==> src/rtl/g_piso8.sv <==
// Parallel-in / serial-out shifter: one WIDTH-bit word in, one bit out per CE strobe.
// Latency: first bit on SO the cycle after the accepting edge; DONE the cycle after the last CE.
// Backpressure: RDY (combinational) is high in IDLE or on the last-bit cycle when CE=1; LD otherwise ignored.
module g_piso8 #(
    parameter int WIDTH     = 8,
    parameter bit LSB_FIRST = 1'b0
) (
    input  logic             CK,
    input  logic             CD,
    input  logic [WIDTH-1:0] D,
    input  logic             LD,
    input  logic             CE,
    output logic             RDY,
    output logic             SO,
    output logic             SOV,
    output logic             FR,
    output logic             DONE
);
    localparam int CW = $clog2(WIDTH);
    localparam logic [CW-1:0] CNT_LAST = CW'(WIDTH - 1);

    typedef enum logic {
        IDLE  = 1'b0,
        SHIFT = 1'b1
    } state_t;

    state_t           state_q, state_d;
    logic [WIDTH-1:0] sr_q, sr_d;
    logic [CW-1:0]    cnt_q, cnt_d;
    logic             so_q, so_d;
    logic             sov_q, sov_d;
    logic             fr_q, fr_d;
    logic             done_q, done_d;
    logic             last_bit;
    logic             rdy;

    function automatic logic head(input logic [WIDTH-1:0] v);
        return LSB_FIRST ? v[0] : v[WIDTH-1];
    endfunction

    function automatic logic [WIDTH-1:0] advance(input logic [WIDTH-1:0] v);
        return LSB_FIRST ? (v >> 1) : (v << 1);
    endfunction

    always_ff @(posedge CK or posedge CD) begin
        if (CD) begin
            state_q <= IDLE;
            sr_q    <= '0;
            cnt_q   <= '0;
            so_q    <= 1'b0;
            sov_q   <= 1'b0;
            fr_q    <= 1'b0;
            done_q  <= 1'b0;
        end else begin
            state_q <= state_d;
            sr_q    <= sr_d;
            cnt_q   <= cnt_d;
            so_q    <= so_d;
            sov_q   <= sov_d;
            fr_q    <= fr_d;
            done_q  <= done_d;
        end
    end

    always_comb begin
        state_d  = state_q;
        sr_d     = sr_q;
        cnt_d    = cnt_q;
        last_bit = (state_q == SHIFT) && (cnt_q == '0) && CE;
        rdy      = (state_q == IDLE) || last_bit;
        done_d   = last_bit;

        case (state_q)
            IDLE: begin
                if (LD) begin
                    sr_d    = D;
                    cnt_d   = CNT_LAST;
                    state_d = SHIFT;
                end
            end
            SHIFT: begin
                if (CE) begin
                    if (cnt_q != '0) begin
                        sr_d  = advance(sr_q);
                        cnt_d = cnt_q - 1'b1;
                    end else if (LD) begin
                        // Gapless streaming: next word replaces the finished one in place.
                        sr_d  = D;
                        cnt_d = CNT_LAST;
                    end else begin
                        sr_d    = '0;
                        state_d = IDLE;
                    end
                end
            end
            default: state_d = IDLE;
        endcase

        // Outputs are registered from the next state so SO/SOV/FR come straight off flops.
        sov_d = (state_d == SHIFT);
        fr_d  = (state_d == SHIFT);
        so_d  = (state_d == SHIFT) ? head(sr_d) : 1'b0;
    end

    assign RDY  = rdy;
    assign SO   = so_q;
    assign SOV  = sov_q;
    assign FR   = fr_q;
    assign DONE = done_q;
endmodule
==> config.mk <==
export PLATFORM = ihp-sg13g2
export DESIGN_NAME = g_piso8
export DESIGN_NICKNAME = d
export VERILOG_FILES = /design/src/rtl/g_piso8.sv
export SDC_FILE = /design/constraint.sdc
export NUM_CORES = 1
export LEC_CHECK = 0
export BUFFER_PORTS_ARGS = -buffer_cell sg13g2_buf_1
export CORE_AREA = 20 20 83 86
export DETAILED_ROUTE_END_ITERATION = 10
export DIE_AREA = 0 0 103 106
export PLACE_DENSITY = 0.49
export SLEW_MARGIN = 20
export SYNTH_ARGS = -nofsm -noshare
export SYNTH_HDL_FRONTEND = slang
export SYNTH_SLANG_ARGS = --single-unit
==> constraint.sdc <==
create_clock -name CK -period 1.33 [get_ports CK]
set_clock_uncertainty 0.2 [all_clocks]
set_input_delay 0.133 -clock CK [delete_from_list [all_inputs] [get_ports CK]]
set_output_delay 0.133 -clock CK [all_outputs]
set_load 0.1 [all_outputs]
==> ihp-sg13g2_excerpts/config.mk <==
# From ihp-sg13g2/config.mk (excerpt)
# A value set with ?= is a default, which the design's own settings replace.
export DONT_USE_CELLS += \
sg13g2_lgcp_1 \
sg13g2_sighold \
sg13g2_slgcp_1 \
sg13g2_dfrbp_2
export IO_PLACER_V ?= Metal2
export IO_PLACER_H ?= Metal3
export MIN_ROUTING_LAYER    ?= Metal2
export MAX_ROUTING_LAYER    ?= Metal5
==> ihp-sg13g2_excerpts/tech.lef <==
# From ihp-sg13g2/lef/sg13g2_tech.lef (excerpt)
LAYER Metal2
  TYPE ROUTING ;
  DIRECTION VERTICAL ;
  PITCH 0.48 ;
  WIDTH 0.20 ;
END Metal2
LAYER Metal3
  TYPE ROUTING ;
  DIRECTION HORIZONTAL ;
  PITCH 0.42 ;
  WIDTH 0.20 ;
END Metal3
LAYER Metal4
  TYPE ROUTING ;
  DIRECTION VERTICAL ;
  PITCH 0.48 ;
  WIDTH 0.20 ;
END Metal4
LAYER Metal5
  TYPE ROUTING ;
  DIRECTION HORIZONTAL ;
  PITCH 0.42 ;
  WIDTH 0.20 ;
END Metal5
# From ihp-sg13g2/lef/sg13g2_stdcell.lef (excerpt)
SITE CoreSite
  CLASS CORE ;
  SIZE 0.48 BY 3.78 ;
END CoreSite
==> ihp-sg13g2_excerpts/setRC.tcl <==
# From ihp-sg13g2/setRC.tcl (excerpt)
# kohm/um and pF/um, for estimates until the routed wires are extracted.
set_layer_rc -layer Metal2 -resistance 2.53519E-03 -capacitance 1.69121E-04
set_layer_rc -layer Metal3 -resistance 1.54329E-03 -capacitance 1.82832E-04
set_layer_rc -layer Metal4 -resistance 6.31424E-04 -capacitance 1.66454E-04
set_layer_rc -layer Metal5 -resistance 6.84051E-04 -capacitance 8.57431E-05
set_wire_rc -signal -resistance 2.07259E-03 -capacitance 1.73072E-04
set_wire_rc -clock -resistance 2.48603E-03 -capacitance 1.44812E-04
==> ihp-sg13g2_excerpts/cells.lib <==
/* An excerpt, not the whole library; the values are those that the flow read. It holds, for a
   selection of cell families, the type with the most total area after synthesis of run 1. It also
   covers part of the worst setup path after layout of run 1. Some of that path's arcs have their
   delay table, in full. Where several tables fit an arc's edges, the slowest sets its delay; tables
   that set no delay on this path are left out. The other tables are samples, cut to their first
   index points. Everything else is left out. */
/* ihp-sg13g2/lib/sg13g2_stdcell_typ_1p20V_25C.lib */
library (sg13g2_stdcell_typ_1p20V_25C) {
  delay_model : table_lookup;
  capacitive_load_unit (1,pf);
  leakage_power_unit : "1pW";
  time_unit : "1ns";
  voltage_unit : "1V";
  input_threshold_pct_fall : 50;
  input_threshold_pct_rise : 50;
  nom_temperature : 25;
  nom_voltage : 1.2;
  output_threshold_pct_fall : 50;
  output_threshold_pct_rise : 50;
  slew_lower_threshold_pct_fall : 20;
  slew_lower_threshold_pct_rise : 20;
  slew_upper_threshold_pct_fall : 80;
  slew_upper_threshold_pct_rise : 80;
  operating_conditions (sg13g2_stdcell_typ_1p20V_25C) {
    process : 1;
    temperature : 25;
    voltage : 1.2;
  }
  lu_table_template (TIMING_DELAY_7x7ds1) {
    variable_1 : input_net_transition;
    variable_2 : total_output_net_capacitance;
  }
  power_lut_template (passive_POWER_7x1ds1) {
    variable_1 : input_transition_time;
  }
  cell (sg13g2_a22oi_1) {
    area : 10.8486;
    cell_leakage_power : 138.865;
    pin (Y) {
      direction : "output";
      function : "!((A1*A2)+(B1*B2))";
      timing () {
        related_pin : "B2";
        timing_sense : negative_unate;
        timing_type : combinational;
        when : "(A1 * !A2)";
        cell_rise (TIMING_DELAY_7x7ds1) {
          index_1 ("0.0186, 0.0966, 0.174, 0.3294, 0.6408, 1.263, 2.5074");
          index_2 ("0.001, 0.0234, 0.039, 0.0648, 0.108, 0.18, 0.3");
          values ( \
            "0.0488768, 0.181292, 0.271338, 0.41983, 0.66821, 1.08206, 1.77091", \
            "0.0767183, 0.216653, 0.307048, 0.455959, 0.704842, 1.11851, 1.80894", \
            "0.0944001, 0.250369, 0.341671, 0.49049, 0.739276, 1.15394, 1.84245", \
            "0.118289, 0.310258, 0.410019, 0.563008, 0.81227, 1.22599, 1.91567", \
            "0.150558, 0.4019, 0.523683, 0.69707, 0.958837, 1.37604, 2.06512", \
            "0.191179, 0.527392, 0.684325, 0.902302, 1.20882, 1.66016, 2.35871", \
            "0.240286, 0.68933, 0.902984, 1.18863, 1.58235, 2.12844, 2.91052" \
          );
        }
      }
    }
    pin (A1) {
      direction : "input";
      capacitance : 0.00310361;
    }
    pin (A2) {
      direction : "input";
      capacitance : 0.00309569;
    }
    pin (B1) {
      direction : "input";
      capacitance : 0.00303787;
    }
    pin (B2) {
      direction : "input";
      capacitance : 0.00301539;
    }
  }
  cell (sg13g2_dfrbpq_1) {
    area : 48.9888;
    cell_leakage_power : 510.516;
    pin (Q) {
      direction : "output";
      function : "IQ";
    }
    pin (CLK) {
      direction : "input";
      capacitance : 0.00276968;
      internal_power () {
        rise_power (passive_POWER_7x1ds1) {
          index_1 ("0.0186, 0.0966");
          values ( \
            "0.0110468, 0.0106605" \
          );
        }
      }
    }
    pin (D) {
      direction : "input";
      capacitance : 0.00141962;
    }
    pin (RESET_B) {
      direction : "input";
      capacitance : 0.00508666;
    }
    ff (IQ,IQN) {
      clear : "RESET_B'";
      clocked_on : "CLK";
      next_state : "D";
    }
  }
  cell (sg13g2_inv_1) {
    area : 5.4432;
    cell_leakage_power : 63.0032;
    pin (Y) {
      direction : "output";
      function : "!(A)";
    }
    pin (A) {
      direction : "input";
      capacitance : 0.00286745;
    }
  }
  cell (sg13g2_nand2_2) {
    area : 10.8864;
    pin (Y) {
      direction : "output";
      function : "!(A*B)";
      timing () {
        related_pin : "B";
        timing_sense : negative_unate;
        timing_type : combinational;
        cell_rise (TIMING_DELAY_7x7ds1) {
          index_1 ("0.0186, 0.0966, 0.174, 0.3294, 0.6408, 1.263, 2.5074");
          index_2 ("0.001, 0.0468, 0.078, 0.1296, 0.216, 0.36, 0.6");
          values ( \
            "0.0246127, 0.0903247, 0.133784, 0.205462, 0.325464, 0.525477, 0.858124", \
            "0.0487727, 0.133504, 0.17829, 0.250165, 0.370137, 0.570481, 0.902809", \
            "0.0611994, 0.168046, 0.21761, 0.292105, 0.412426, 0.612261, 0.945095", \
            "0.0776601, 0.22231, 0.28416, 0.370306, 0.49817, 0.700453, 1.03333", \
            "0.0970966, 0.301209, 0.384331, 0.496352, 0.649772, 0.871069, 1.21215", \
            "0.117837, 0.402762, 0.52099, 0.672913, 0.87744, 1.15228, 1.53852", \
            "0.135257, 0.528177, 0.697817, 0.918504, 1.20165, 1.57283, 2.06489" \
          );
        }
      }
    }
    pin (A) {
      direction : "input";
      capacitance : 0.00559162;
    }
    pin (B) {
      direction : "input";
      capacitance : 0.00571313;
    }
  }
  cell (sg13g2_nand3_1) {
    area : 9.072;
    cell_leakage_power : 87.1848;
    pin (Y) {
      direction : "output";
      function : "!(A*B*C)";
    }
    pin (A) {
      direction : "input";
      capacitance : 0.00287977;
    }
    pin (B) {
      direction : "input";
      capacitance : 0.00300949;
    }
    pin (C) {
      direction : "input";
      capacitance : 0.00297917;
    }
  }
  cell (sg13g2_o21ai_1) {
    area : 9.072;
    cell_leakage_power : 126.64;
    pin (Y) {
      direction : "output";
      function : "!((A1+A2)*B1)";
    }
    pin (A1) {
      direction : "input";
      capacitance : 0.00337155;
    }
    pin (A2) {
      direction : "input";
      capacitance : 0.0033406;
    }
    pin (B1) {
      direction : "input";
      capacitance : 0.00320963;
    }
  }
}
* After elaboration in Yosys (flattened, before gate mapping) *
Cells that the tools add are included.

word-level totals
  register bits = 14
  bits in latches = 0
  memory bits (writable) = 0
  ROM bits = 0
  input port bits = 12
  output and inout port bits = 5
  word-level logic and storage cells = 30
  memories = 0

operators by class
  $add $sub $neg = 1
  $mul = 0
  div/mod/pow operators = 0
  order comparisons = 0
  equal/unequal tests = 2
  shift operators = 0
  mux-type cells = 14
  bitwise logic cells = 1
  reduce and logical (&&, ||, !) cells = 6

operators by type and width
  cell                                              count
  two-way mux 8 bit                                 4
  one-hot mux 8 bit (2 select lines)                1
  two-way mux 3 bit                                 3
  one-hot mux 3 bit (2 select lines)                1
  two-way mux 1 bit                                 4
  != test 2 bit, second input constant              2
  zero test 3 bit                                   1
  nonzero test 3 bit                                1
  subtractor 3 x 1 -> 3 bit, second input constant  1
  logical AND 1 bit                                 2
  one-hot mux 1 bit (2 select lines)                1
  AND reduction 2 bit                               1
  logical OR 1 bit                                  1
  NOT 1 bit                                         1

* Logic depth before layout (Yosys ltp) *
Gate-level depths: netlist of run 1.

  depth in word-level cells = 5
  depth in mapped cells = 7
  gate-level depth less buffers = 4

* Least setup slack after synthesis of run 1 *
Ideal clock, no wire load.

  path kind = reg-to-reg
  start point = register, netlist name FR
  end point = register so_q, in the netlist SO
  library setup time = 135 ps
  arrival = 1183 ps
  required time = 995 ps
  path slack = -188 ps
  stages on the path, launching flop included = 5
  buffers on the path = 0
  clock period less this slack = 1518 ps
  cells stage by stage = dfrbpq_1 > inv_1 > a21oi_1 > inv_1 > a22oi_1

RTL lines
  what                    RTL line  source
  end signal: assignment  50        so_q <= 1'b0;
  end signal: assignment  58        so_q <= so_d;
  end: declaration        30        logic so_q, so_d;

* Final worst setup path of run 1 *
  start point = input port CE
  end point = register sr_q[4]

on the way
  longest elaborated chain between the ends = 2

ends and longest elaborated chain
  what                                  RTL line  source
  start: declaration                    12        input logic CE,
  != test 2 bit (no source line)        --
  AND reduction 2 bit (no source line)  --
  end signal: assignment                56        sr_q <= sr_d;
  end: declaration                      28        logic [WIDTH-1:0] sr_q, sr_d;

Every way passes these cells.
A chain may end at the register's enable or synchronous reset.

* Use of the excerpt's cells after synthesis of run 1 *
cells by type
  cell                           count  area of all instances (µm²)
  dfrbpq_1                       14     685.8
  a22oi_1                        9      97.6
  o21ai_1                        9      81.6
  nand3_1                        8      72.6
  inv_1                          12     65.3
  nand2_2                        2      21.8
  types not in the excerpt (11)  26     261.3
  total                          80     1286.1

* Cell delays on the worst setup path of the routed design of run 1 *
Loads are pin plus wire capacitance. Wire resistance can move a delay away from a plain table lookup.

start of the path
  path kind = input-to-reg
  arrival at the input port = 0.1330 ns

arc by arc
  cell           arc      transitions   input wire delay (ns)  input slew (ns)  fanout  load capacitance (pF)  cell delay (ns)  output arrival (ns)
  dlygate4sd3_1  A -> X   fall -> fall  0.0000                 0.0000           1       0.0034                 0.3571           0.4902
  buf_1          A -> X   fall -> fall  0.0000                 0.0381           6       0.0227                 0.1146           0.6048
  nand2_2        B -> Y   fall -> rise  0.0002                 0.0778           5       0.0230                 0.0814           0.6864
  and2_2         A -> X   rise -> rise  0.0001                 0.0669           8       0.0318                 0.1569           0.8434
  buf_1          A -> X   rise -> rise  0.0002                 0.0804           6       0.0233                 0.1418           0.9854
  a21oi_1        B1 -> Y  rise -> fall  0.0001                 0.1015           1       0.0041                 0.0556           1.0412
  a22oi_1        B2 -> Y  fall -> rise  0.0000                 0.0707           1       0.0038                 0.0844           1.1256

at the end point
  arrival = 1.1256 ns
  required time = 1.1786 ns
  path slack = 0.0530 ns

==> results.py, run 1 <==
metrics = {
    "routing": {
        "metal4WireLength_microns": 37,
        "initialDrtViolationCount": 29,
        "wl_metal2_microns": 1260,
        "routed-via-count": 639,
        "ant_nets": 0,
        "post-route-drc-count": 0,
        "maxUsedRoutingLayer": "Metal4",
        "wl_metal3_microns": 1110,
        "dr.pass1.iters": 4,
        "drt-total-wl_microns": 2410,
        "wire_per_inst_microns": 21.7,
        "routed_via_density": 5.76,
    },
    "clocking": {
        "cts_root_buf": "buf_2",
        "numCtsBuffers": 3,
        "clock_path_buffers": 2,
        "cts_tree": "done",
        "cts_setup_buffers": 0,
        "cts_num_sinks": 14,
        "htreeDepth": 1,
        "clk_latency_ps": 180,
        "clk_pin_slew_ps": 80,
    },
    "place": {
        "port_buffers": 16,
        "dpl.hpwl_microns": 1870,
        "placedCellCount": 97,
        "globalplace.congestion": 0.504,
    },
    "finish": {
        "syn2layout_area_growth_pct": 24.7,
        "stdcell_count": 111,
        "drive_gt1_share_pct": 13.5,
        "post-route-util_pct": 42.5,
        "nets": 124,
        "diodes": 0,
    },
    "power_and_ir_drop": {
        "p_per_area_nw_per_um2": 1040,
        "power.total_uw": 1660,
        "leakagePower_uw": 0.143,
        "ir_drop_mv": 3.88,
    },
    "worst_setup_path": {
        "critPathArrivalTime_ps": 1130,
        "ff2ff_setup_slack_ps": 200,
        "criticalPathCategory": "in -> reg",
        "cp-start-kind": "input port",
        "worstPathMaxFanout": 8,
        "worstSetupEndpointType": "register",
        "cp.required_ps": 1180,
    },
    "logic_synthesis": {
        "synth_common_cells": "14 x dfrbpq_1, 12 x inv_1, 9 x a21oi_1, 9 x a22oi_1, 9 x o21ai_1",
        "syn_inst": 80,
        "synth_top_cell_by_area": "dfrbpq_1",
        "synth_top_area_share_pct": 53.3,
        "mappedNetlistArea_sq_um": 1290,
        "syn_avg_cell_area_sq_um": 16.1,
        "synth_area_leaders": "dfrbpq_1 53%, a22oi_1 7.6%, a21oi_1 6.3%",
        "ys_ff_latch": 14,
        "syn_nets": 92,
        "ys.warnings.count": 1,
        "yosysMostFrequentCell": "dfrbpq_1",
        "ys_seq_area_share_pct": 53.3,
        "synth_ff_type": "dfrbpq_1",
        "synth_cell_types": 17,
    },
    "die": {
        "io-pin-count": 17,
        "start_util_pct": 34.1,
        "die_h_microns": 106,
        "die-area_sq_um": 10900,
        "coreArea_sq_um": 3770,
        "num_rows": 16,
        "taps": 0,
        "die_w_microns": 103,
    },
    "hold_path": {
        "min_path_type": "reg -> reg",
    },
    "timing": {
        "finalSetupViolCount": 0,
        "maxSlewViolCount": 0,
        "drv_fanout": 0,
        "slew_headroom_pct": 83.2,
        "rsz0062_at_grt": "false",
        "worst_pin_slew_ps": 420,
        "tns_ps": 0,
        "min_period_ps": 1280,
        "finalHoldViolations": 0,
        "period_share_pct": 96.0,
        "max_freq_mhz": 783,
    },
    "global_routing": {
        "antenna_found_initial": 0,
        "grt_pass1_vias": 669,
        "grt_use_total_pct": 3.43,
        "grt_pass1_wl_microns": 4020,
        "grt_start_max_net_pins": 9,
        "grt_overflow": 0,
    },
    "status": {
        "status": "finished, final reports clean",
    },
    "flow_run": {
        "drv_cap": 0,
    },
}
==> area by class of cell <==
| class | instances | area, sq um |
|---|---|---|
| fill | 243 | 2170 |
| timing repair buffer | 31 | 337 |
| clock buffer | 4 | 34.5 |
| sequential | 14 | 691 |
| inverter | 12 | 65.3 |
| multi-input combinational | 50 | 475 |
==> stage by stage <==
step	area, sq um	setup slack [ps]	hold WS, ps
2_1_floorplan	1290	29.1	37.4
3_3_place_gp	1380	211	75.3
3_5_place_dp	1380	208	91.3
4_1_cts	1590	22.3	115
5_1_grt	1600	5.83	129
6_report	1600	53.0	114
==> sequential cells by signal, indices dropped and copies added, names as in the netlist <==
register  count
DONE          1
sr_q          8
FR            1
SO            1
cnt_q         3
==> metal layers <==
metal,vias to the layer above,GRT usage (%)
Metal1,349,-
Metal4,0,0
Metal3,12,5.46
Metal5,-,0
Metal2,278,8.74
==> cell usage in the layout (no fill, tap or decap), types with 2 or more instances in the layout <==
master / count
a21oi_1: 9
a22oi_1: 9
buf_1: 18
buf_2: 6
dfrbpq_1: 11
dfrbpq_2: 3
dlygate4sd3_1: 10
inv_1: 12
nand2_1: 3
nand2_2: 2
nand2b_1: 2
nand3_1: 8
nor2_1: 4
o21ai_1: 9
==> logic make-up after synthesis <==
| kind of cell | after synthesis | synth area share (%) |
|---|---|---|
| AO/OA/AOI/OAI | 27 | 20.3 |
| buffers and inverters | 16 | 10.4 |
| flip-flops | 14 | 53.3 |
| AND/OR/NAND/NOR | 23 | 15.9 |
==> worst paths after layout <==
kind / from / cells after the start / endpoint
worst max-delay path: CE / 7 / sr_q[4]$_DFFE_PP0P_
worst min-delay path: sr_q[3]$_DFFE_PP0P_ / 2 / sr_q[3]$_DFFE_PP0P_
worst max register to register: cnt_q[0]$_DFFE_PP0P_ / 4 / sr_q[7]$_DFF_PP0_
worst min register to register: sr_q[3]$_DFFE_PP0P_ / 2 / sr_q[3]$_DFFE_PP0P_
max in group asynchronous: CD / 3 / sr_q[7]$_DFF_PP0_
min in group asynchronous: CD / 2 / sr_q[6]$_DFFE_PP0P_
==> power by group <==
| group | total, uW | internal (uW) | switching (uW) |
|---|---|---|---|
| registers | 902 | 823 | 78.7 |
| clock network | 138 | 53.8 | 83.6 |
| logic | 623 | 199 | 423 |
| total | 1660 | 1080 | 586 |
==> repair_timing <==
action,CTS,global route
endpoints found under the setup margin,1,3
gates resized for setup,1,4
endpoints found under the hold margin,11,0
gates cloned,0,0
hold buffers,10,0
==> worst max-delay path, cell delays in order <==
cell,delay [ps]
dlygate4sd3_1,360
buf_1,110
nand2_2,80
and2_2,160
buf_1,140
a21oi_1,60
a22oi_1,80
Power figures use the tool's default switching activity.
==> inputs of run 2 (changes only) <==
- CAP_MARGIN: not set -> 20
- CORE_AREA: 20 20 83 86 -> 18 18 81 84
- DIE_AREA: 0 0 103 106 -> 0 0 99 102
==> run 2 against run 1 <==
Net effect:
- non-clock buffer count down 1
- worst hold slack lost 87 ps
- critical path depth shrank 2
- sequential share of layout area up 0.12 points
- critical endpoint is now RDY
- final cell count down 0.90%
- largest cell class unchanged
- register-to-register slack about the same
- worst setup slack gained 24 ps
- sequential power shrank 0.6%
==> results.py, run 2 (synthesis gave the netlist of run 1 again) <==
metrics = {
    "worst_setup_path": {
        "critPathArrivalTime_ps": 920,
        "critPathMaxStageDelay_ps": 340,
        "crit_chain": "dlygate4sd3_1 -> buf_1 -> a21oi_1 -> inv_1 -> buf_8",
        "criticalPathCategory": "in -> out",
        "ff2ff_setup_slack_ps": 200,
        "worstSetupEndpointType": "output port",
        "critPathSlowestCell": "dlygate4sd3_1",
        "worstPathMaxFanout": 6,
        "cp.required_ps": 1000,
        "cp-start-kind": "input port",
    },
    "timing": {
        "rsz0062_at_grt": "false",
        "drv_fanout": 0,
        "maxSlewViolCount": 0,
        "max_freq_mhz": 798,
        "period_share_pct": 94.2,
        "finalSetupViolCount": 0,
        "finalHoldViolations": 0,
        "worst_pin_slew_ps": 424,
        "setup_slack_ps": 76.5,
        "slew_headroom_pct": 83.1,
        "tns_ps": 0,
        "min_period_ps": 1250,
    },
    "global_routing": {
        "grt_start_max_net_pins": 9,
        "grt_overflow": 0,
        "grt_use_total_pct": 3.62,
        "grt_pass1_wl_microns": 3990,
        "grt_pass1_vias": 682,
        "antenna_found_initial": 0,
    },
    "place": {
        "globalplace.congestion": 0.489,
        "placedInstanceArea_sq_um": 1390,
        "post-place-ws_ps": 202,
        "port_buffers": 16,
        "dpl.hpwl_microns": 1790,
    },
    "power_and_ir_drop": {
        "switching_share_pct": 35.6,
        "p_comb_share_pct": 37.6,
        "power.switching_uw": 591,
        "p_clk_share_pct": 8.4,
        "p_per_area_nw_per_um2": 1040,
        "sequentialPowerShare_pct": 54.0,
        "p_int_uw": 1070,
        "leakagePower_uw": 0.159,
        "ir_drop_mv": 3.66,
    },
    "finish": {
        "drive_gt1_share_pct": 12.7,
        "fill_cells": 255,
        "layout_common_cells": "17 x buf_1, 13 x dfrbpq_1, 12 x inv_1",
        "final_common_cell": "buf_1",
        "top_regs": "sr_q: 8 flops, cnt_q: 3 flops",
        "syn2layout_area_growth_pct": 23.7,
        "diodes": 0,
        "largest_reg_flops": 8,
        "fin_area_sq_um": 1590,
        "regMostFlops": "sr_q",
        "nets": 123,
    },
    "clocking": {
        "clk_pin_slew_ps": 80,
        "cts_setup_buffers": 0,
        "cts_num_sinks": 14,
        "clock_path_buffers": 2,
        "htreeDepth": 1,
        "numCtsBuffers": 3,
        "clk_latency_ps": 180,
        "cts_tree": "done",
        "cts_root_buf": "buf_2",
    },
    "routing": {
        "ant_nets": 0,
        "routed-via-count": 628,
        "post-route-drc-count": 0,
        "initialDrtViolationCount": 20,
        "routed_via_density": 5.71,
        "drt-total-wl_microns": 2330,
        "dr.pass1.iters": 4,
        "wire_per_inst_microns": 21.1,
    },
    "die": {
        "num_rows": 17,
        "die_h_microns": 102,
        "io-pin-count": 17,
        "start_util_pct": 32.1,
        "taps": 0,
        "die_w_microns": 99,
        "coreArea_sq_um": 4010,
        "die-area_sq_um": 10100,
    },
    "flow_run": {
        "drv_cap": 0,
    },
    "status": {
        "status": "finished, final reports clean",
    },
    "hold_path": {
        "min_path_type": "in -> reg",
    },
}
-- run 2: stage by stage --
step | hold WS (ps) | util, % | std cells | total power [uW]
after floorplan | 37.4 | - | 80 | 1370
after global placement | 76.6 | 34.7 | 97 | 1490
after detailed placement | 75.9 | 34.7 | 97 | 1490
after CTS | 13.6 | 39.4 | 110 | 1650
after global routing | 28.4 | 39.7 | 110 | 1760
final | 27.3 | 39.7 | 110 | 1660
-- run 2: path summary, 6_finish.rpt --
check,cells after the start,end,startpoint
worst min-delay path,3,cnt_q[0]$_DFFE_PP0P_,LD
worst min register to register,2,sr_q[0]$_DFFE_PP0P_,sr_q[0]$_DFFE_PP0P_
worst max register to register,4,sr_q[4]$_DFFE_PP0P_,cnt_q[0]$_DFFE_PP0P_
max in group asynchronous,3,SO$_DFF_PP0_,CD
min in group asynchronous,2,sr_q[1]$_DFFE_PP0P_,CD
worst max-delay path,5,RDY,CE
-- run 2: layout make-up --
class                      instances  area (sq um)  share of cell area, %
sequential                        14           688                   43.2
multi-input combinational         50           475                   29.9
timing repair buffer              30           328                   20.6
inverter                          12          65.3                   4.10
clock buffer                       4          34.5                   2.17
-- run 2: per-layer routing --
| layer | global-route usage [%] | routed length (microns) |
|---|---|---|
| Metal2 | 9.50 | 1290 |
| Metal3 | 5.39 | 1000 |
| Metal4 | 0 | 32 |
| Metal5 | 0 | 0 |
-- run 2: power groups by stage --
stage	Combinational [uW]	Sequential, uW	Clock [uW]
2_1_floorplan	374	995	0
3_3_place_gp	585	906	0
3_5_place_dp	588	906	0
4_1_cts	608	896	145
5_1_grt	690	912	162
6_report	625	897	140
-- run 2: repair_timing --
item                       in CTS  in global routing
setup endpoints to repair       1                  6
gates resized for setup         1                  3
hold endpoints to repair       10                  0
hold buffers                    9                  0
-- run 2: critical path: cells and delay by family --
kind                   cells  cell delay (ps)
AOI/OAI and AO/OA          1               80
buffers and inverters      4              700
==> inputs of run 3 (changes only) <==
- ABC_CLOCK_PERIOD_IN_PS: not set -> 1330
- PLACE_DENSITY: 0.49 -> not set
==> run 3 against run 2 <==
Net effect:
- wire length up 3.3%
- combinational power down 2%
- critical path type is now reg -> out
- largest cell class unchanged
- die area unchanged
- largest power group unchanged
==> results.py, run 3 (synthesis gave the netlist of run 1 again) <==
metrics = {
    "flow_run": {
        "drv_cap": 0,
    },
    "finish": {
        "layout_common_cells": "18 x buf_1, 13 x dfrbpq_1, 12 x inv_1",
        "syn2layout_area_growth_pct": 21.7,
        "final-seq-area_sq_um": 688,
        "drive_gt1_share_pct": 11.0,
        "final_common_cell": "buf_1",
        "multi_input_area_sq_um": 474,
        "diodes": 0,
        "nets": 122,
        "regMostFlops": "sr_q",
        "largest_reg_flops": 8,
        "top_regs": "sr_q: 8 flops, cnt_q: 3 flops",
        "fin_area_sq_um": 1570,
        "fill_cells": 270,
    },
    "timing": {
        "finalHoldViolations": 0,
        "maxSlewViolCount": 0,
        "min_period_ps": 1250,
        "period_share_pct": 93.7,
        "slew_headroom_pct": 83.1,
        "max_freq_mhz": 802,
        "setup_slack_ps": 83.8,
        "rsz0062_at_grt": "false",
        "tns_ps": 0,
        "drv_fanout": 0,
        "worst_pin_slew_ps": 423,
        "finalSetupViolCount": 0,
    },
    "worst_setup_path": {
        "worstPathMaxFanout": 7,
        "criticalPathCategory": "reg -> out",
        "worstSetupEndpointType": "output port",
        "ff2ff_setup_slack_ps": 210,
        "critPathSlowestCell": "dfrbpq_1",
        "cp-start-kind": "register",
        "cp-startpoint": "cnt_q[0]$_DFFE_PP0P_",
        "cp.required_ps": 1000,
        "r2r-end": "sr_q[2]$_DFFE_PP0P_",
        "critPathMaxStageDelay_ps": 260,
        "crit_chain": "nor3_2 -> a21oi_1 -> inv_1 -> buf_8",
        "crit_end": "RDY",
        "worstReg2RegStart": "cnt_q[0]$_DFFE_PP0P_",
        "critPathArrivalTime_ps": 910,
        "r2r_cells": 4,
    },
    "power_and_ir_drop": {
        "switching_share_pct": 35.5,
        "power.switching_uw": 587,
        "p_clk_share_pct": 8.4,
        "p_comb_share_pct": 37.2,
        "p_int_uw": 1070,
        "sequentialPowerShare_pct": 54.4,
        "p_per_area_nw_per_um2": 1060,
        "ir_drop_mv": 7.41,
        "leakagePower_uw": 0.158,
    },
    "place": {
        "placedInstanceArea_sq_um": 1380,
        "dpl.hpwl_microns": 1770,
        "port_buffers": 16,
        "globalplace.congestion": 0.471,
        "post-place-ws_ps": 223,
    },
    "routing": {
        "ant_nets": 0,
        "routed_via_density": 5.89,
        "dr.pass1.iters": 4,
        "wire_per_inst_microns": 22.0,
        "initialDrtViolationCount": 61,
        "drt-total-wl_microns": 2400,
        "post-route-drc-count": 0,
        "routed-via-count": 642,
    },
    "die": {
        "taps": 0,
        "coreArea_sq_um": 4010,
        "die-area_sq_um": 10100,
        "die_h_microns": 102,
        "die_w_microns": 99,
        "start_util_pct": 32.1,
        "num_rows": 17,
        "io-pin-count": 17,
    },
    "clocking": {
        "cts_tree": "done",
        "clk_latency_ps": 180,
        "htreeDepth": 1,
        "numCtsBuffers": 3,
        "clock_path_buffers": 2,
        "cts_setup_buffers": 0,
        "clk_pin_slew_ps": 70,
        "cts_num_sinks": 14,
        "cts_root_buf": "buf_2",
    },
    "global_routing": {
        "grt_overflow": 0,
        "antenna_found_initial": 0,
        "grt_pass1_wl_microns": 4130,
        "grt_pass1_vias": 688,
        "grt_use_total_pct": 3.70,
        "grt_start_max_net_pins": 9,
    },
    "status": {
        "status": "finished, final reports clean",
    },
    "hold_path": {
        "min_path_type": "in -> reg",
        "holdCritStartpoint": "CE",
    },
}
run 3: cell count changes in the layout (fill, tap and decap cells not counted), sizes merged:
cell / previous run / this run
dlygate4sd3: 9 / 8
run 3: area by class of cell:
cell class,count,area share [%]
multi-input cells,50,30.2
inverters,12,4.17
repair buffers,29,19.5
clock buffers,4,2.20
flip-flops and latches,14,43.9
run 3: worst max-delay path: cells and delay by family, from the launching register on:
| kind | cells | cell delay [ps] |
|---|---|---|
| buffers and inverters | 2 | 230 |
| and+or+nand+nor | 1 | 160 |
| DFF | 1 | 260 |
| AOI/OAI and AO/OA | 1 | 100 |
run 3: what timing repair did:
action,in CTS,in global routing
hold buffers,8,0
endpoints found under the hold margin,9,0
setup endpoints to repair,0,1
gates resized for setup,0,2
run 3: how the worst min path moves through the flow:
stage | to | slack (ps) | depth (start not counted)
6_report | DONE$_DFF_PP0_ | 20 | 3
2_1_floorplan | DONE$_DFF_PP0_ | 40 | 2
4_1_cts | DONE$_DFF_PP0_ | 5 | 3
3_5_place_dp | sr_q[0]$_DFFE_PP0P_ | 90 | 2
5_1_grt | DONE$_DFF_PP0_ | 20 | 3
3_3_place_gp | sr_q[0]$_DFFE_PP0P_ | 80 | 2
run 3: metrics by stage:
stage	power, uW	cells	hold slack, ps	util (%)
2_1_floorplan	1370	80	37.4	-
3_3_place_gp	1480	97	78.3	34.5
3_5_place_dp	1480	97	85.7	34.5
4_1_cts	1630	109	5.47	38.6
5_1_grt	1760	109	21.6	39.0
6_report	1650	109	16.7	39.0
run 3: power by group through the flow:
stage / clock network [uW] / registers, uW / logic (uW)
finish: 138 / 899 / 615
global route: 159 / 913 / 683
CTS: 143 / 892 / 599
detailed placement: 0 / 905 / 580
global placement: 0 / 899 / 577
floorplan: 0 / 995 / 374
run 3: layer usage:
metal / wire length [microns] / share of wire (%) / global-route usage (%)
Metal5: 0 / 0 / 0
Metal4: 118 / 4.9 / 0
Metal3: 1070 / 44 / 5.76
Metal2: 1220 / 51 / 9.40
